File: src/rtl/fp_div_seq.sv
// fp_div_seq: sequential IEEE-style floating-point divider, z = a / b.
// One quotient bit per cycle via restoring division, followed by a single
// normalize/round cycle. Subnormal operands are flushed to zero and
// subnormal results underflow to signed zero.
//
// Optional build macro FP_DIV_EARLY_EXIT_EN: special-case operands (zero,
// inf, NaN) bypass the DIVIDE iterations and complete on the 2nd edge after
// start. Without it every operation takes the full iterative latency.
module fp_div_seq #(
    parameter int sig_width = 23,
    parameter int ex_width  = 8
) (
    input  logic                        clk,
    input  logic                        resetn,
    input  logic                        enable,
    input  logic                        start,
    input  logic [sig_width+ex_width:0] a,
    input  logic [sig_width+ex_width:0] b,
    input  logic [2:0]                  round,
    output logic                        busy,
    output logic                        done,
    output logic [sig_width+ex_width:0] z,
    output logic [7:0]                  status
);
    localparam int W    = sig_width + ex_width + 1;
    localparam int QW   = sig_width + 3;          // quotient bits produced
    localparam int MW   = sig_width + 1;          // mantissa incl. hidden bit
    localparam int RW   = sig_width + 2;          // partial remainder width
    localparam int EW   = ex_width + 2;           // signed working exponent
    localparam int CW   = $clog2(QW + 1);
    localparam int BIAS = 2**(ex_width-1) - 1;
    localparam int EMAX = 2**ex_width - 1;

    localparam logic [1:0] S_IDLE   = 2'd0;
    localparam logic [1:0] S_DIVIDE = 2'd1;
    localparam logic [1:0] S_ROUND  = 2'd2;

    // status bit positions
    localparam int ST_ZERO = 0;
    localparam int ST_INF  = 1;
    localparam int ST_NAN  = 2;
    localparam int ST_TINY = 3;
    localparam int ST_HUGE = 4;
    localparam int ST_INEX = 5;
    localparam int ST_DBZ  = 6;

    logic [1:0]          state_r;
    logic [CW-1:0]       cnt_r;
    logic                sign_r;
    logic [EW-1:0]       exp_r;
    logic [MW-1:0]       mb_r;
    logic [RW-1:0]       rem_r;
    logic [QW-1:0]       q_r;
    logic [2:0]          rnd_r;
    logic                sp_r;
    logic [W-1:0]        sp_z_r;
    logic [7:0]          sp_st_r;

    // operand fields
    logic                sa, sb;
    logic [ex_width-1:0] ea, eb;
    logic [sig_width-1:0] fa, fb;
    logic                a_zero, a_inf, a_nan, b_zero, b_inf, b_nan;
    logic [EW-1:0]       exp_in;

    assign sa = a[W-1];
    assign sb = b[W-1];
    assign ea = a[W-2:sig_width];
    assign eb = b[W-2:sig_width];
    assign fa = a[sig_width-1:0];
    assign fb = b[sig_width-1:0];

    // exponent 0 is zero regardless of fraction (flush); all-ones is inf/NaN
    assign a_zero = (ea == '0);
    assign b_zero = (eb == '0);
    assign a_inf  = (&ea) && (fa == '0);
    assign b_inf  = (&eb) && (fb == '0);
    assign a_nan  = (&ea) && (fa != '0);
    assign b_nan  = (&eb) && (fb != '0);

    assign exp_in = EW'(ea) - EW'(eb) + EW'(BIAS);

    // special-operand classification, evaluated on the accepting edge
    logic          sp_hit;
    logic [W-1:0]  sp_z;
    logic [7:0]    sp_st;

    // Pick the special-case result; sp_hit low means a regular divide
    always_comb begin
        sp_hit = 1'b1;
        sp_z   = '0;
        sp_st  = '0;
        if (a_nan || b_nan || (a_zero && b_zero) || (a_inf && b_inf)) begin
            // canonical quiet NaN, positive
            sp_z[W-2:sig_width] = '1;
            sp_z[sig_width-1]   = 1'b1;
            sp_st[ST_NAN]       = 1'b1;
        end else if (a_inf || b_zero) begin
            // inf/finite (incl. inf/0) is plain inf; finite/0 also raises div-by-zero
            sp_z[W-1]           = sa ^ sb;
            sp_z[W-2:sig_width] = '1;
            sp_st[ST_INF]       = 1'b1;
            sp_st[ST_DBZ]       = ~a_inf;
        end else if (a_zero || b_inf) begin
            sp_z[W-1]      = sa ^ sb;
            sp_st[ST_ZERO] = 1'b1;
        end else begin
            sp_hit = 1'b0;
        end
    end

    // restoring division step
    logic          rem_ge;
    logic [RW-1:0] rem_nxt;

    assign rem_ge  = (rem_r >= {1'b0, mb_r});
    assign rem_nxt = (rem_ge ? (rem_r - {1'b0, mb_r}) : rem_r) << 1;

    // normalize / round / range-check result
    logic            norm, g, s, inc, to_inf, huge, tiny;
    logic [MW-1:0]   mant;
    logic [MW:0]     mant_rnd;
    logic [EW-1:0]   e_n, e_f;
    logic [sig_width-1:0] frac;
    logic [W-1:0]    rz;
    logic [7:0]      rst;

    // Final result from quotient, remainder and latched rounding mode
    always_comb begin
        norm = q_r[QW-1];
        mant = norm ? q_r[QW-1:2] : q_r[QW-2:1];
        g    = norm ? q_r[1] : q_r[0];
        s    = (norm & q_r[0]) | (|rem_r);
        e_n  = norm ? exp_r : exp_r - EW'(1);

        case (rnd_r)
            3'b001:  inc = 1'b0;
            3'b010:  inc = ~sign_r & (g | s);
            3'b011:  inc = sign_r & (g | s);
            3'b100:  inc = g;
            3'b101:  inc = g | s;
            default: inc = g & (s | mant[0]);   // RNE (also for unused codes)
        endcase

        mant_rnd = {1'b0, mant} + {{MW{1'b0}}, inc};
        if (mant_rnd[MW]) begin
            // rounding overflowed to 10.00..0: renormalize
            frac = mant_rnd[sig_width:1];
            e_f  = e_n + EW'(1);
        end else begin
            frac = mant_rnd[sig_width-1:0];
            e_f  = e_n;
        end

        huge = ($signed(e_f) >= $signed(EW'(EMAX)));
        tiny = ($signed(e_f) <= $signed(EW'(0)));

        // overflow saturates to max finite only when rounding away from inf
        case (rnd_r)
            3'b001:  to_inf = 1'b0;
            3'b010:  to_inf = ~sign_r;
            3'b011:  to_inf = sign_r;
            default: to_inf = 1'b1;
        endcase

        rz       = '0;
        rst      = '0;
        rz[W-1]  = sign_r;
        if (sp_r) begin
            rz  = sp_z_r;
            rst = sp_st_r;
        end else if (huge) begin
            rst[ST_HUGE] = 1'b1;
            rst[ST_INEX] = 1'b1;
            if (to_inf) begin
                rz[W-2:sig_width] = '1;
            end else begin
                rz[W-2:sig_width]   = {{(ex_width-1){1'b1}}, 1'b0};
                rz[sig_width-1:0]   = '1;
            end
        end else if (tiny) begin
            rst[ST_TINY] = 1'b1;
            rst[ST_ZERO] = 1'b1;
            rst[ST_INEX] = 1'b1;
        end else begin
            rz[W-2:sig_width] = e_f[ex_width-1:0];
            rz[sig_width-1:0] = frac;
            rst[ST_INEX]      = g | s;
        end
    end

    // Control FSM and datapath registers; enable low freezes everything
    always_ff @(posedge clk) begin
        if (!resetn) begin
            state_r <= S_IDLE;
            cnt_r   <= '0;
            sign_r  <= 1'b0;
            exp_r   <= '0;
            mb_r    <= '0;
            rem_r   <= '0;
            q_r     <= '0;
            rnd_r   <= '0;
            sp_r    <= 1'b0;
            sp_z_r  <= '0;
            sp_st_r <= '0;
            done    <= 1'b0;
            z       <= '0;
            status  <= '0;
        end else if (enable) begin
            done <= 1'b0;
            case (state_r)
                S_IDLE: begin
                    if (start) begin
                        sign_r  <= sa ^ sb;
                        exp_r   <= exp_in;
                        mb_r    <= {1'b1, fb};
                        rem_r   <= {1'b0, 1'b1, fa};
                        q_r     <= '0;
                        rnd_r   <= round;
                        sp_r    <= sp_hit;
                        sp_z_r  <= sp_z;
                        sp_st_r <= sp_st;
                        cnt_r   <= '0;
`ifdef FP_DIV_EARLY_EXIT_EN
                        // specials wait one extra cycle in ROUND (cnt_r=1)
                        // so done lands on the 2nd edge after start
                        if (sp_hit) begin
                            state_r <= S_ROUND;
                            cnt_r   <= CW'(1);
                        end else begin
                            state_r <= S_DIVIDE;
                        end
`else
                        state_r <= S_DIVIDE;
`endif
                    end
                end
                S_DIVIDE: begin
                    q_r   <= {q_r[QW-2:0], rem_ge};
                    rem_r <= rem_nxt;
                    if (cnt_r == CW'(QW-1)) begin
                        cnt_r   <= '0;
                        state_r <= S_ROUND;
                    end else begin
                        cnt_r <= cnt_r + CW'(1);
                    end
                end
                S_ROUND: begin
                    if (cnt_r != '0) begin
                        cnt_r <= cnt_r - CW'(1);
                    end else begin
                        z       <= rz;
                        status  <= rst;
                        done    <= 1'b1;
                        state_r <= S_IDLE;
                    end
                end
                default: state_r <= S_IDLE;
            endcase
        end
    end

    assign busy = (state_r != S_IDLE);

endmodule
File: config.mk
export PLATFORM = ihp-sg13g2
export DESIGN_NAME = fp_div_seq
export DESIGN_NICKNAME = d
export VERILOG_FILES = /design/src/rtl/fp_div_seq.sv
export SDC_FILE = /design/constraint.sdc
export NUM_CORES = 1
export LEC_CHECK = 0
export BUFFER_PORTS_ARGS = -buffer_cell sg13g2_buf_2
export CAP_MARGIN = 30
export CORE_UTILIZATION = 29
export DETAILED_ROUTE_END_ITERATION = 8
export RECOVER_POWER = 25
export SYNTH_ARGS = -nofsm -noshare
export SYNTH_HDL_FRONTEND = slang
export SYNTH_SLANG_ARGS = --single-unit
File: constraint.sdc
create_clock -name clk -period 2.05 [get_ports clk]
set_input_delay 0.41 -clock clk [delete_from_list [all_inputs] [get_ports clk]]
set_output_delay 0.41 -clock clk [all_outputs]
set_load 0.05 [all_outputs]
==> summary.md, run 1 <==
| Metric | Value |
|---|---|
| Status | `finished, violations left` |
| Failing checks | `fanout limit, setup timing` |
| Die Wd | `292 microns` |
| Final GP Congestion | `0.535` |
| Slowest CP cell | `dfrbpq_2` |
| Critical Path RT | `2.30 ns` |
| Vias per std cell | `5.77` |
| Min-delay worst type | `in -> reg` |
| Antenna violations before repair | `0` |
| Most frequent CP cell | `buf_1` |
| Die area | `0.0853 sq mm` |
| Worst hold margin | `0.212 ns` |
| Later-pin clock latency in the skew report | `0.38 ns` |
| Dpl cells | `1843` |
| Port Buffers | `111` |
| First-pass GRT wire length | `73800 microns` |
| H-Tree Depth | `5` |
| Metal2 wire length | `24600 microns` |
| Initial core utilization | `0.295` |
| Seq cells post-synth | `143` |
| Syn. warnings | `1` |
| Pwr dens | `366 mW/mm^2` |
| GRT Total Usage | `0.0725` |
| DR WL/cell | `24.2 microns` |
| Fin cells | `1953` |
| Crit path launch type | `flop` |
| RSZ-0062 raised after global routing | `yes` |
| Worst EP arrival | `2.57 ns` |
| Tmin final | `2.32 ns` |
| Mapped Cells | `1391` |
| Rel. slew slack | `0.834` |
| Die height | `292 microns` |
| Buf/Inv on CP | `12` |
| Total Power | `9.06 mW` |
| Fillcell total | `4240` |
| CTS tree | `done` |
| Worst Tran Pin Value | `0.417 ns` |
| CP endpoint kind | `flop` |
| Clk pin slew, worst setup/hold paths | `0.03 ns` |
| Setup CP Type | `reg -> reg` |
| CTS Hold Bufs | `0` |
| Final Setup Violations | `60` |
| Max-cap violations | `0` |
| Tap cells | `0` |
| Number of global-route vias before repair | `11266` |
| Cell area after layout | `0.0248 sq mm` |
| Rows | `67` |
| Nets | `2011` |
| Grt total ovfl | `0` |
| VDD IR max | `5.96 mV` |
| Drt first pass iters | `5` |
| Post-DRT Antenna Nets | `0` |
| 1st-iter DRT viols | `793` |
| Clock skew | `0.00710 ns` |
| Post-synth cell types | `43` |
| Share of layout cells above drive strength 1 | `0.135` |
| Cell family with most CP delay | `buffers and inverters` |
| Length of routed Metal4 wiring | `2220 microns` |
| CTS Buf Count | `49` |
| FMAX | `430 MHz` |
| Seq/Total Area, Yosys | `0.366` |
| Num ports | `113` |
| Final period utilization | `1.13` |
| Syn avg cell area | `13.8 sq um` |
| Worst-path fanout max | `7` |
| Setup TNS Final | `-11.51 ns` |
| Largest net degree at the start of global routing | `17` |
| Final core utilization | `0.381` |
| Synthesis-to-finish area growth | `29.2%` |
| Clock sink total | `143` |
| Final Hold Fails | `0` |
| Setup ws final | `-0.274 ns` |
| DRC | `0` |
| Pins over their fanout limit | `1` |
| Final wirelength | `47300 microns` |
| CTS Buffer Depth | `3` |
| CTS Root Cell | `buf_8` |
| Pre-CTS setup slack | `-0.301 ns` |
| Vias | `11269` |
| Max incr delay on CP | `0.25 ns` |
| Final Max Tran Viols | `0` |
| Metal3 routed WL | `20500 microns` |
| Post-detailed-placement half-perimeter wirelength | `37500 microns` |
| Leak Pwr | `2630 nW` |
| DP Area | `0.0224 sq mm` |
| Crit-path cells | `buf_8 -> nand2b_2 -> buf_1 -> a21oi_2 -> nand4_1 -> buf_4 -> nor3_2 -> and2_2 -> mux2_1 -> xnor2_1 -> buf_1 -> buf_1 -> buf_2 -> buf_1 -> buf_1 -> buf_1 -> buf_1 -> buf_1 -> buf_1 -> nand2_2 -> a21oi_1` |
| CORE AREA | `0.0650 sq mm` |
| Mapped cell area | `0.0192 sq mm` |
| Inserted Diodes | `0` |
-- placed cells by master (no fill, tap or decap), drive strengths merged --
cell,count
buf,538
nor2b,28
and3,14
tiehi,143
a22oi,53
xor2,17
mux2,16
nand2,180
and4,13
nor4,26
a21o,18
or2,7
a21oi,147
nand2b,39
nor2,125
xnor2,52
nor3,47
nand3b,12
o21ai,91
or3,6
and2,39
dfrbpq,143
nand4,27
a221oi,28
tielo,1
nand3,70
inv,70
or4,3
-- worst register-to-register path, stage by stage, from the launching register on --
cell and delay [ns]:
dfrbpq_2 0.25, buf_8 0.11, nand2b_2 0.11, buf_1 0.08, a21oi_2 0.08, nand4_1 0.15
buf_4 0.13, nor3_2 0.09, and2_2 0.14, mux2_1 0.16, xnor2_1 0.10, buf_1 0.10
buf_1 0.07, buf_2 0.07, buf_1 0.07, buf_1 0.07, buf_1 0.07, buf_1 0.07
buf_1 0.08, buf_1 0.08, nand2_2 0.04, a21oi_1 0.07
-- cell families after synthesis --
group | after synthesis | synth area share
AND/OR/NAND/NOR | 636 | 0.298
AO/OA/AOI/OAI | 337 | 0.177
buffers and inverters | 188 | 0.0912
flip-flops | 143 | 0.366
XOR/XNOR | 69 | 0.0523
multiplexers | 16 | 0.0152
other | 2 | 0.000758
-- power by group --
group          internal [mW]  switching, mW
clock network           2.34           1.06
logic                  0.790          0.902
registers               3.91         0.0644
-- registers in the layout, summed over array words and instances (netlist names) --
register,cells
done,1
rnd_r,3
cnt_r,5
sp_z_r,3
status,7
sign_r,1
sp_st_r,3
q_r,26
state_r,2
exp_r,10
z,32
mb_r,24
rem_r,25
sp_r,1
-- area by class of cell --
class / count / area, sq um / area share
Tie cell: 144 / 1050 / 0.0422
Timing Repair Buffer: 489 / 4250 / 0.172
Inverter: 55 / 299 / 0.0121
Clock buffer: 49 / 1500 / 0.0607
Clock inverter: 15 / 81.6 / 0.00330
Multi-Input combinational cell: 1058 / 10600 / 0.427
Sequential cell: 143 / 7020 / 0.283
-- path summary, 6_finish.rpt --
kind	from	endpoint	slack (ns)	cells after the start
worst min-delay path	b[9]	mb_r[9]$_SDFFE_PN0P_	0.21	3
worst max register to register	q_r[25]$_SDFFE_PN0P_	z[26]$_SDFFE_PN0P_	-0.27	21
worst min register to register	z[14]$_SDFFE_PN0P_	z[14]$_SDFFE_PN0P_	0.31	2
worst max-delay path	q_r[25]$_SDFFE_PN0P_	z[26]$_SDFFE_PN0P_	-0.27	21
-- synthesized netlist by cell type (all sizes together) --
| library cell | number | area [sq um] |
|---|---|---|
| a21o | 18 | 229 |
| a21oi | 147 | 1360 |
| a221oi | 28 | 406 |
| a22oi | 53 | 575 |
| and2 | 39 | 356 |
| and3 | 14 | 178 |
| and4 | 13 | 189 |
| buf | 133 | 1450 |
| dfrbpq | 143 | 7010 |
| inv | 55 | 299 |
| mux2 | 16 | 292 |
| nand2 | 180 | 1310 |
| nand2b | 39 | 370 |
| nand3 | 70 | 635 |
| nand3b | 12 | 152 |
| nand4 | 27 | 294 |
| nor2 | 125 | 914 |
| nor2b | 28 | 261 |
| nor3 | 47 | 528 |
| nor4 | 26 | 327 |
| o21ai | 91 | 826 |
| or2 | 7 | 65.3 |
| or3 | 6 | 78.0 |
| or4 | 3 | 43.5 |
| tiehi | 1 | 7.26 |
| tielo | 1 | 7.26 |
| xnor2 | 52 | 755 |
| xor2 | 17 | 247 |
-- routing by layer --
| layer | global-route usage | vias up | share of wire |
|---|---|---|---|
| Metal5 | 0 | - | 0.00063 |
| Metal4 | 0.00240 | 2 | 0.047 |
| Metal3 | 0.115 | 324 | 0.43 |
| Metal2 | 0.179 | 5042 | 0.52 |
| Metal1 | - | 5901 | - |
-- what timing repair did --
item,in CTS,in global routing
pin swaps,45,44
endpoints found under the setup margin,59,60
setup buffers,33,21
gates resized for setup,36,34
No activity file was read; power rests on OpenSTA's default activity.
==> run 2, diff against run 1 <==
- CTS_BUF_LIST: not set -> sg13g2_buf_16
==> run 2 against run 1 <==
Effect of this change:
- the run still ends with fanout limit, setup timing unresolved
- critical path depth fell by 1
- combinational power hardly changed
- first-iteration DRC count down 1.8%
- fmax is 0.26% higher
- setup slack gained 0.0060 ns
- wire length about the same
- flip-flop and latch count unchanged
- clock power up 40%
- hold slack better by 0.090 ns
- die area unchanged
- largest cell class unchanged
- highest routed layer unchanged
==> summary.md, run 2 (same netlist as run 1, synthesis figures left out) <==
| Metric | Value |
|---|---|
| Status | `finished, violations left` |
| Failing checks | `fanout limit, setup timing` |
| Max-cap violations | `0 (unchanged)` |
| Final core utilization | `0.392 (+0.0110)` |
| First-pass GRT wire length | `74100 microns (+0.30%)` |
| Max incr delay on CP | `0.23 ns (-0.02 ns)` |
| Synthesis-to-finish area growth | `32.9%` |
| Setup ws final | `-0.268 ns (+0.00605 ns)` |
| CP startpoint | `q_r[25]$_SDFFE_PN0P_` |
| CTS Buffer Depth | `3 (unchanged)` |
| Post-detailed-placement half-perimeter wirelength | `37500 microns (unchanged)` |
| DR WL/cell | `24.2 microns (about the same)` |
| CP endpoint kind | `flop` |
| Final wirelength | `47300 microns (about the same)` |
| Initial core utilization | `0.295 (unchanged)` |
| Final Hold Fails | `0 (unchanged)` |
| Leak Pwr | `2610 nW (-0.71%)` |
| Port Buffers | `111 (unchanged)` |
| Number of global-route vias before repair | `11283 (+0.15%)` |
| Metal3 usage | `0.115 (-0.000159)` |
| Dpl cells | `1843 (unchanged)` |
| Setup CP Type | `reg -> reg` |
| Largest net degree at the start of global routing | `17 (unchanged)` |
| GR Util Metal4 | `0.00240 (unchanged)` |
| Rows | `67 (unchanged)` |
| Inserted Diodes | `0 (unchanged)` |
| Vias | `11259 (-0.089%)` |
| Post-DRT Antenna Nets | `0 (unchanged)` |
| Final Setup Violations | `59 (-1.7%)` |
| Clock skew | `0.00881 ns (+0.00171 ns)` |
| Vias per std cell | `5.76 (about the same)` |
| Share of layout cells above drive strength 1 | `0.138 (+0.00307)` |
| Cell family with most CP delay | `buffers and inverters` |
| Die area | `0.0853 sq mm (unchanged)` |
| FMAX | `431 MHz (+0.26%)` |
| Metal2 usage | `0.180 (+0.00140)` |
| Drt first pass iters | `5 (unchanged)` |
| Most crowded layer after global routing | `Metal2` |
| Num ports | `113 (unchanged)` |
| Worst hold margin | `0.302 ns (+0.0898 ns)` |
| CORE AREA | `0.0650 sq mm (unchanged)` |
| Die height | `292 microns (unchanged)` |
| Largest register FFs | `32 (unchanged)` |
| Worst EP arrival | `2.48 ns (-0.09 ns)` |
| Most frequent cells in the layout | `345 x buf_1, 174 x nand2_1, 143 x tiehi` |
| GRT Total Usage | `0.0728 (+0.000267)` |
| Min-delay worst type | `in -> reg` |
| Pins over their fanout limit | `1 (unchanged)` |
| CTS Root Cell | `buf_16` |
| Final Max Tran Viols | `0 (unchanged)` |
| Reg2reg start | `q_r[25]$_SDFFE_PN0P_` |
| Later-pin clock latency in the skew report | `0.29 ns (-0.09 ns)` |
| Tmin final | `2.32 ns (-0.00605 ns)` |
| 1st-iter DRT viols | `779 (-1.8%)` |
| Fillcell total | `4166 (-1.7%)` |
| Buf/Inv on CP | `11 (-1)` |
| VDD IR max | `7.51 mV (+26%)` |
| Crit-path cells | `buf_2 -> mux2_1 -> and3_1 -> nand4_1 -> buf_4 -> nor3_2 -> and2_2 -> mux2_1 -> xnor2_1 -> buf_1 -> buf_1 -> buf_1 -> buf_1 -> buf_1 -> buf_1 -> buf_1 -> buf_1 -> buf_1 -> nand2_1 -> a21oi_1` |
| Worst Tran Pin Value | `0.424 ns (+0.00700 ns)` |
| Clk pin slew, worst setup/hold paths | `0.02 ns (about the same)` |
| Final period utilization | `1.13 (-0.00295)` |
| Nets | `2011 (unchanged)` |
| Clock sink total | `143 (unchanged)` |
| Critical Path RT | `2.21 ns (-0.09 ns)` |
| Grt total ovfl | `0 (unchanged)` |
| Most flops, register | `z` |
| CTS Buf Count | `49 (unchanged)` |
| Die Wd | `292 microns (unchanged)` |
| Crit path launch type | `flop` |
| Commonest non-fill, non-tap cell in the layout | `buf_1` |
| Worst-path fanout max | `7 (unchanged)` |
| Rel. slew slack | `0.831 (-0.00279)` |
| Tap cells | `0 (unchanged)` |
| CTS tree | `done` |
| Antenna violations before repair | `0 (unchanged)` |
| H-Tree Depth | `5 (unchanged)` |
| Fin cells | `1953 (unchanged)` |
| Pwr dens | `409 mW/mm^2 (+12%)` |
| DRC | `0 (unchanged)` |
| Hold_sp | `b[9]` |
| Final GP Congestion | `0.535 (unchanged)` |
| Most frequent CP cell | `buf_1` |
| Biggest regs | `z (32), q_r (26), rem_r (25)` |
| Slowest CP cell | `dfrbpq_2` |
| RSZ-0062 raised after global routing | `yes` |
-- run 2: layer usage --
metal,vias up,wire length (microns)
Metal5,-,23
Metal4,3,1970
Metal3,336,20500
Metal2,5029,24800
Metal1,5891,-
-- run 2: final cells by class --
type	count	area, sq um	area share
inverter	55	301	0.0118
clock inverter	15	81.6	0.00320
multi-input combinational	1058	10600	0.415
timing repair buffer	489	4230	0.166
sequential	143	7020	0.276
clock buffer	49	2220	0.0872
tie	144	1050	0.0410
-- run 2: report_power, final --
| part | switching [mW] | internal (mW) |
|---|---|---|
| sequential | 0.0653 | 3.91 |
| combinational | 0.900 | 0.766 |
| clock | 1.28 | 3.48 |
| total | 2.25 | 8.16 |
-- run 2: path summary, 6_finish.rpt --
kind                            cells past startpoint  slack [ns]                    to
worst max-delay path                               20       -0.27    z[26]$_SDFFE_PN0P_
worst min-delay path                                3        0.30  mb_r[9]$_SDFFE_PN0P_
worst min register to register                      2        0.31    z[14]$_SDFFE_PN0P_
worst max register to register                     20       -0.27    z[26]$_SDFFE_PN0P_
-- run 2: stage by stage --
stage | worst slack [ns] | setup TNS [ns] | total power [mW] | area, sq um
2_1_floorplan | -0.0159 | -0.106 | 4.99 | 20200
5_1_grt | -0.413 | -19.08 | 10.7 | 25500
6_report | -0.268 | -10.17 | 10.4 | 25500
3_5_place_dp | -0.301 | -12.82 | 5.47 | 22400
4_1_cts | -0.204 | -6.66 | 10.4 | 25300
3_3_place_gp | -0.322 | -13.02 | 5.45 | 22400
-- run 2: worst register-to-register path, delay by kind of cell, from the launching register on --
kind                   cells  stage delay (ns)
buffers and inverters     11             0.93
AND/OR/NAND/NOR            5             0.56
multiplexers               2             0.30
flip-flops                 1             0.23
XOR/XNOR                   1             0.10
AO/OA/AOI/OAI              1             0.08
-- run 2: repair_timing --
| item | CTS | global route |
|---|---|---|
| setup buffers | 38 | 15 |
| endpoints found under the hold margin | 0 | 0 |
| pin swaps | 79 | 52 |
| hold buffers | 0 | 0 |
| endpoints found under the setup margin | 59 | 60 |
| gates resized for setup | 42 | 35 |
==> run 3, diff against run 2 <==
- SKIP_LAST_GASP: not set -> 1
==> run 3 against run 2 <==
Effect of this change:
- via count down 0.17%
- flip-flop and latch count unchanged
- wire length up 0.17%
- largest power group unchanged
- hold slack better by 0.00062 ns
- global-route usage unchanged
- final area unchanged
- the flow still finishes with violations (fanout limit, setup timing)
- largest cell class unchanged
==> summary.md, run 3 (same netlist as run 1, synthesis figures left out) <==
| Metric | Value |
|---|---|
| Inserted Diodes | `0 (unchanged)` |
| Final Hold Fails | `0 (unchanged)` |
| Pins over their fanout limit | `1 (unchanged)` |
| GRT Total Usage | `0.0728 (unchanged)` |
| Setup CP Type | `reg -> reg` |
| Cell area after layout | `0.0255 sq mm (unchanged)` |
| DR WL/cell | `24.3 microns (+0.12%)` |
| CTS Buf Count | `49 (unchanged)` |
| Number of global-route vias before repair | `11283 (unchanged)` |
| Post-detailed-placement half-perimeter wirelength | `37500 microns (unchanged)` |
| Nets | `2012 (+0.050%)` |
| CTS tree | `done` |
| Max-cap violations | `0 (unchanged)` |
| Commonest non-fill, non-tap cell in the layout | `buf_1` |
| Crit-path cells | `buf_2 -> mux2_1 -> and3_1 -> nand4_1 -> buf_4 -> nor3_2 -> and2_2 -> mux2_1 -> xnor2_1 -> buf_1 -> buf_1 -> buf_1 -> buf_1 -> buf_1 -> buf_1 -> buf_1 -> buf_1 -> buf_1 -> nand2_1 -> a21oi_1` |
| Drt first pass iters | `5 (unchanged)` |
| Most frequent cells in the layout | `347 x buf_1, 174 x nand2_1, 143 x tiehi` |
| 1st-iter DRT viols | `725 (-6.9%)` |
| Leak Pwr | `2610 nW (about the same)` |
| CORE AREA | `0.0650 sq mm (unchanged)` |
| Post-DRT Antenna Nets | `0 (unchanged)` |
| Initial core utilization | `0.295 (unchanged)` |
| Die area | `0.0853 sq mm (unchanged)` |
| CTS Hold Bufs | `0 (unchanged)` |
| Worst EP arrival | `2.48 ns (about the same)` |
| Most frequent CP cell | `buf_1` |
| Fin cells | `1954 (+0.051%)` |
| Max incr delay on CP | `0.23 ns (about the same)` |
| Final Max Tran Viols | `0 (unchanged)` |
| Min-delay worst type | `in -> reg` |
| Vias | `11240 (-0.17%)` |
| Clk pin slew, worst setup/hold paths | `0.02 ns (about the same)` |
| Status | `finished, violations left` |
| Failing checks | `fanout limit, setup timing` |
| Clock skew | `0.00837 ns (-0.000433 ns)` |
| Num ports | `113 (unchanged)` |
| Die height | `292 microns (unchanged)` |
| Worst Tran Pin Value | `0.416 ns (-0.00868 ns)` |
| Dpl cells | `1843 (unchanged)` |
| Slowest CP cell | `dfrbpq_2` |
| Tmin final | `2.31 ns (-0.00551 ns)` |
| Final Setup Violations | `59 (unchanged)` |
| VDD IR max | `7.53 mV (+0.24%)` |
| Port Buffers | `111 (unchanged)` |
| DRC | `0 (unchanged)` |
| Final GP Congestion | `0.535 (unchanged)` |
| CTS Root Cell | `buf_16` |
| CTS Buffer Depth | `3 (unchanged)` |
| Biggest regs | `z (32), q_r (26), rem_r (25)` |
| Final period utilization | `1.13 (-0.00269)` |
| Share of layout cells above drive strength 1 | `0.137 (-0.00109)` |
| Later-pin clock latency in the skew report | `0.29 ns (about the same)` |
| Antenna violations before repair | `0 (unchanged)` |
| Die Wd | `292 microns (unchanged)` |
| Tap cells | `0 (unchanged)` |
| Worst-path fanout max | `7 (unchanged)` |
| H-Tree Depth | `5 (unchanged)` |
| FMAX | `432 MHz (+0.24%)` |
| DP Area | `0.0224 sq mm (unchanged)` |
| Setup TNS Final | `-9.90 ns (+0.272 ns)` |
| RSZ-0062 raised after global routing | `yes` |
| FF-to-FF setup slack | `-0.26 ns (about the same)` |
| Grt total ovfl | `0 (unchanged)` |
| Final core utilization | `0.392 (unchanged)` |
| Crit path launch type | `flop` |
| Largest register FFs | `32 (unchanged)` |
| Most flops, register | `z` |
| Pwr dens | `408 mW/mm^2 (about the same)` |
| First-pass GRT wire length | `74100 microns (unchanged)` |
| Pre-CTS setup slack | `-0.301 ns (unchanged)` |
| Largest net degree at the start of global routing | `17 (unchanged)` |
| Clock sink total | `143 (unchanged)` |
| Synthesis-to-finish area growth | `32.9% (unchanged)` |
| Final wirelength | `47400 microns (+0.17%)` |
| Rows | `67 (unchanged)` |
| Rel. slew slack | `0.834 (+0.00346)` |
| Setup ws final | `-0.262 ns (+0.00551 ns)` |
| Critical Path RT | `2.21 ns (about the same)` |
| CP endpoint kind | `flop` |
| Vias per std cell | `5.75 (-0.22%)` |
## run 3: cell count changes in the layout (fill, tap and decap cells not counted)
cell / delta
buf_1: +2
a21oi_1: +1
a21oi_2: -1
buf_2: -1
## run 3: report_power, final
part,switching [mW],internal (mW)
clock network,1.28,3.48
registers,0.0652,3.91
logic,0.903,0.767
total,2.24,8.16
## run 3: final timing paths
kind,from,endpoint,cells after the start
worst min-delay path,b[9],mb_r[9]$_SDFFE_PN0P_,3
worst max register to register,q_r[25]$_SDFFE_PN0P_,z[26]$_SDFFE_PN0P_,20
worst min register to register,z[14]$_SDFFE_PN0P_,z[14]$_SDFFE_PN0P_,2
worst max-delay path,q_r[25]$_SDFFE_PN0P_,z[26]$_SDFFE_PN0P_,20
## run 3: cell type report
cell class                 instances  area (sq um)
inverter                          55           301
tie                              144          1050
clock buffer                      49          2220
clock inverter                    15          81.6
sequential                       143          7020
timing repair buffer             490          4230
fill                            4168         39600
multi-input combinational       1058         10600
## run 3: metal layers
metal   up-vias  routed length [microns]  global-route usage
Metal2     5015                    24900               0.180
Metal5        -                       56                   0
Metal3      317                    20500               0.115
Metal4        6                     1920             0.00240
Metal1     5902                        -                   -
## run 3: stage by stage
stage | power, mW | hold slack [ns]
2_1_floorplan | 4.99 | 0.283
3_3_place_gp | 5.45 | 0.291
3_5_place_dp | 5.47 | 0.294
4_1_cts | 10.4 | 0.267
5_1_grt | 10.7 | 0.283
6_report | 10.4 | 0.303
## run 3: critical path: cells and delay by family, from the launching register on
kind / cells / cell delay, ns
AOI/OAI and AO/OA: 1 / 0.08
xor gates and xnor gates: 1 / 0.10
buffers and inverters: 11 / 0.90
DFF: 1 / 0.23
muxes: 2 / 0.30
and+or+nand+nor: 5 / 0.56
## run 3: repair_timing
item,CTS,global route
pin swaps,78,52
endpoints found under the setup margin,59,60
setup buffers,38,16
resized for setup,41,34
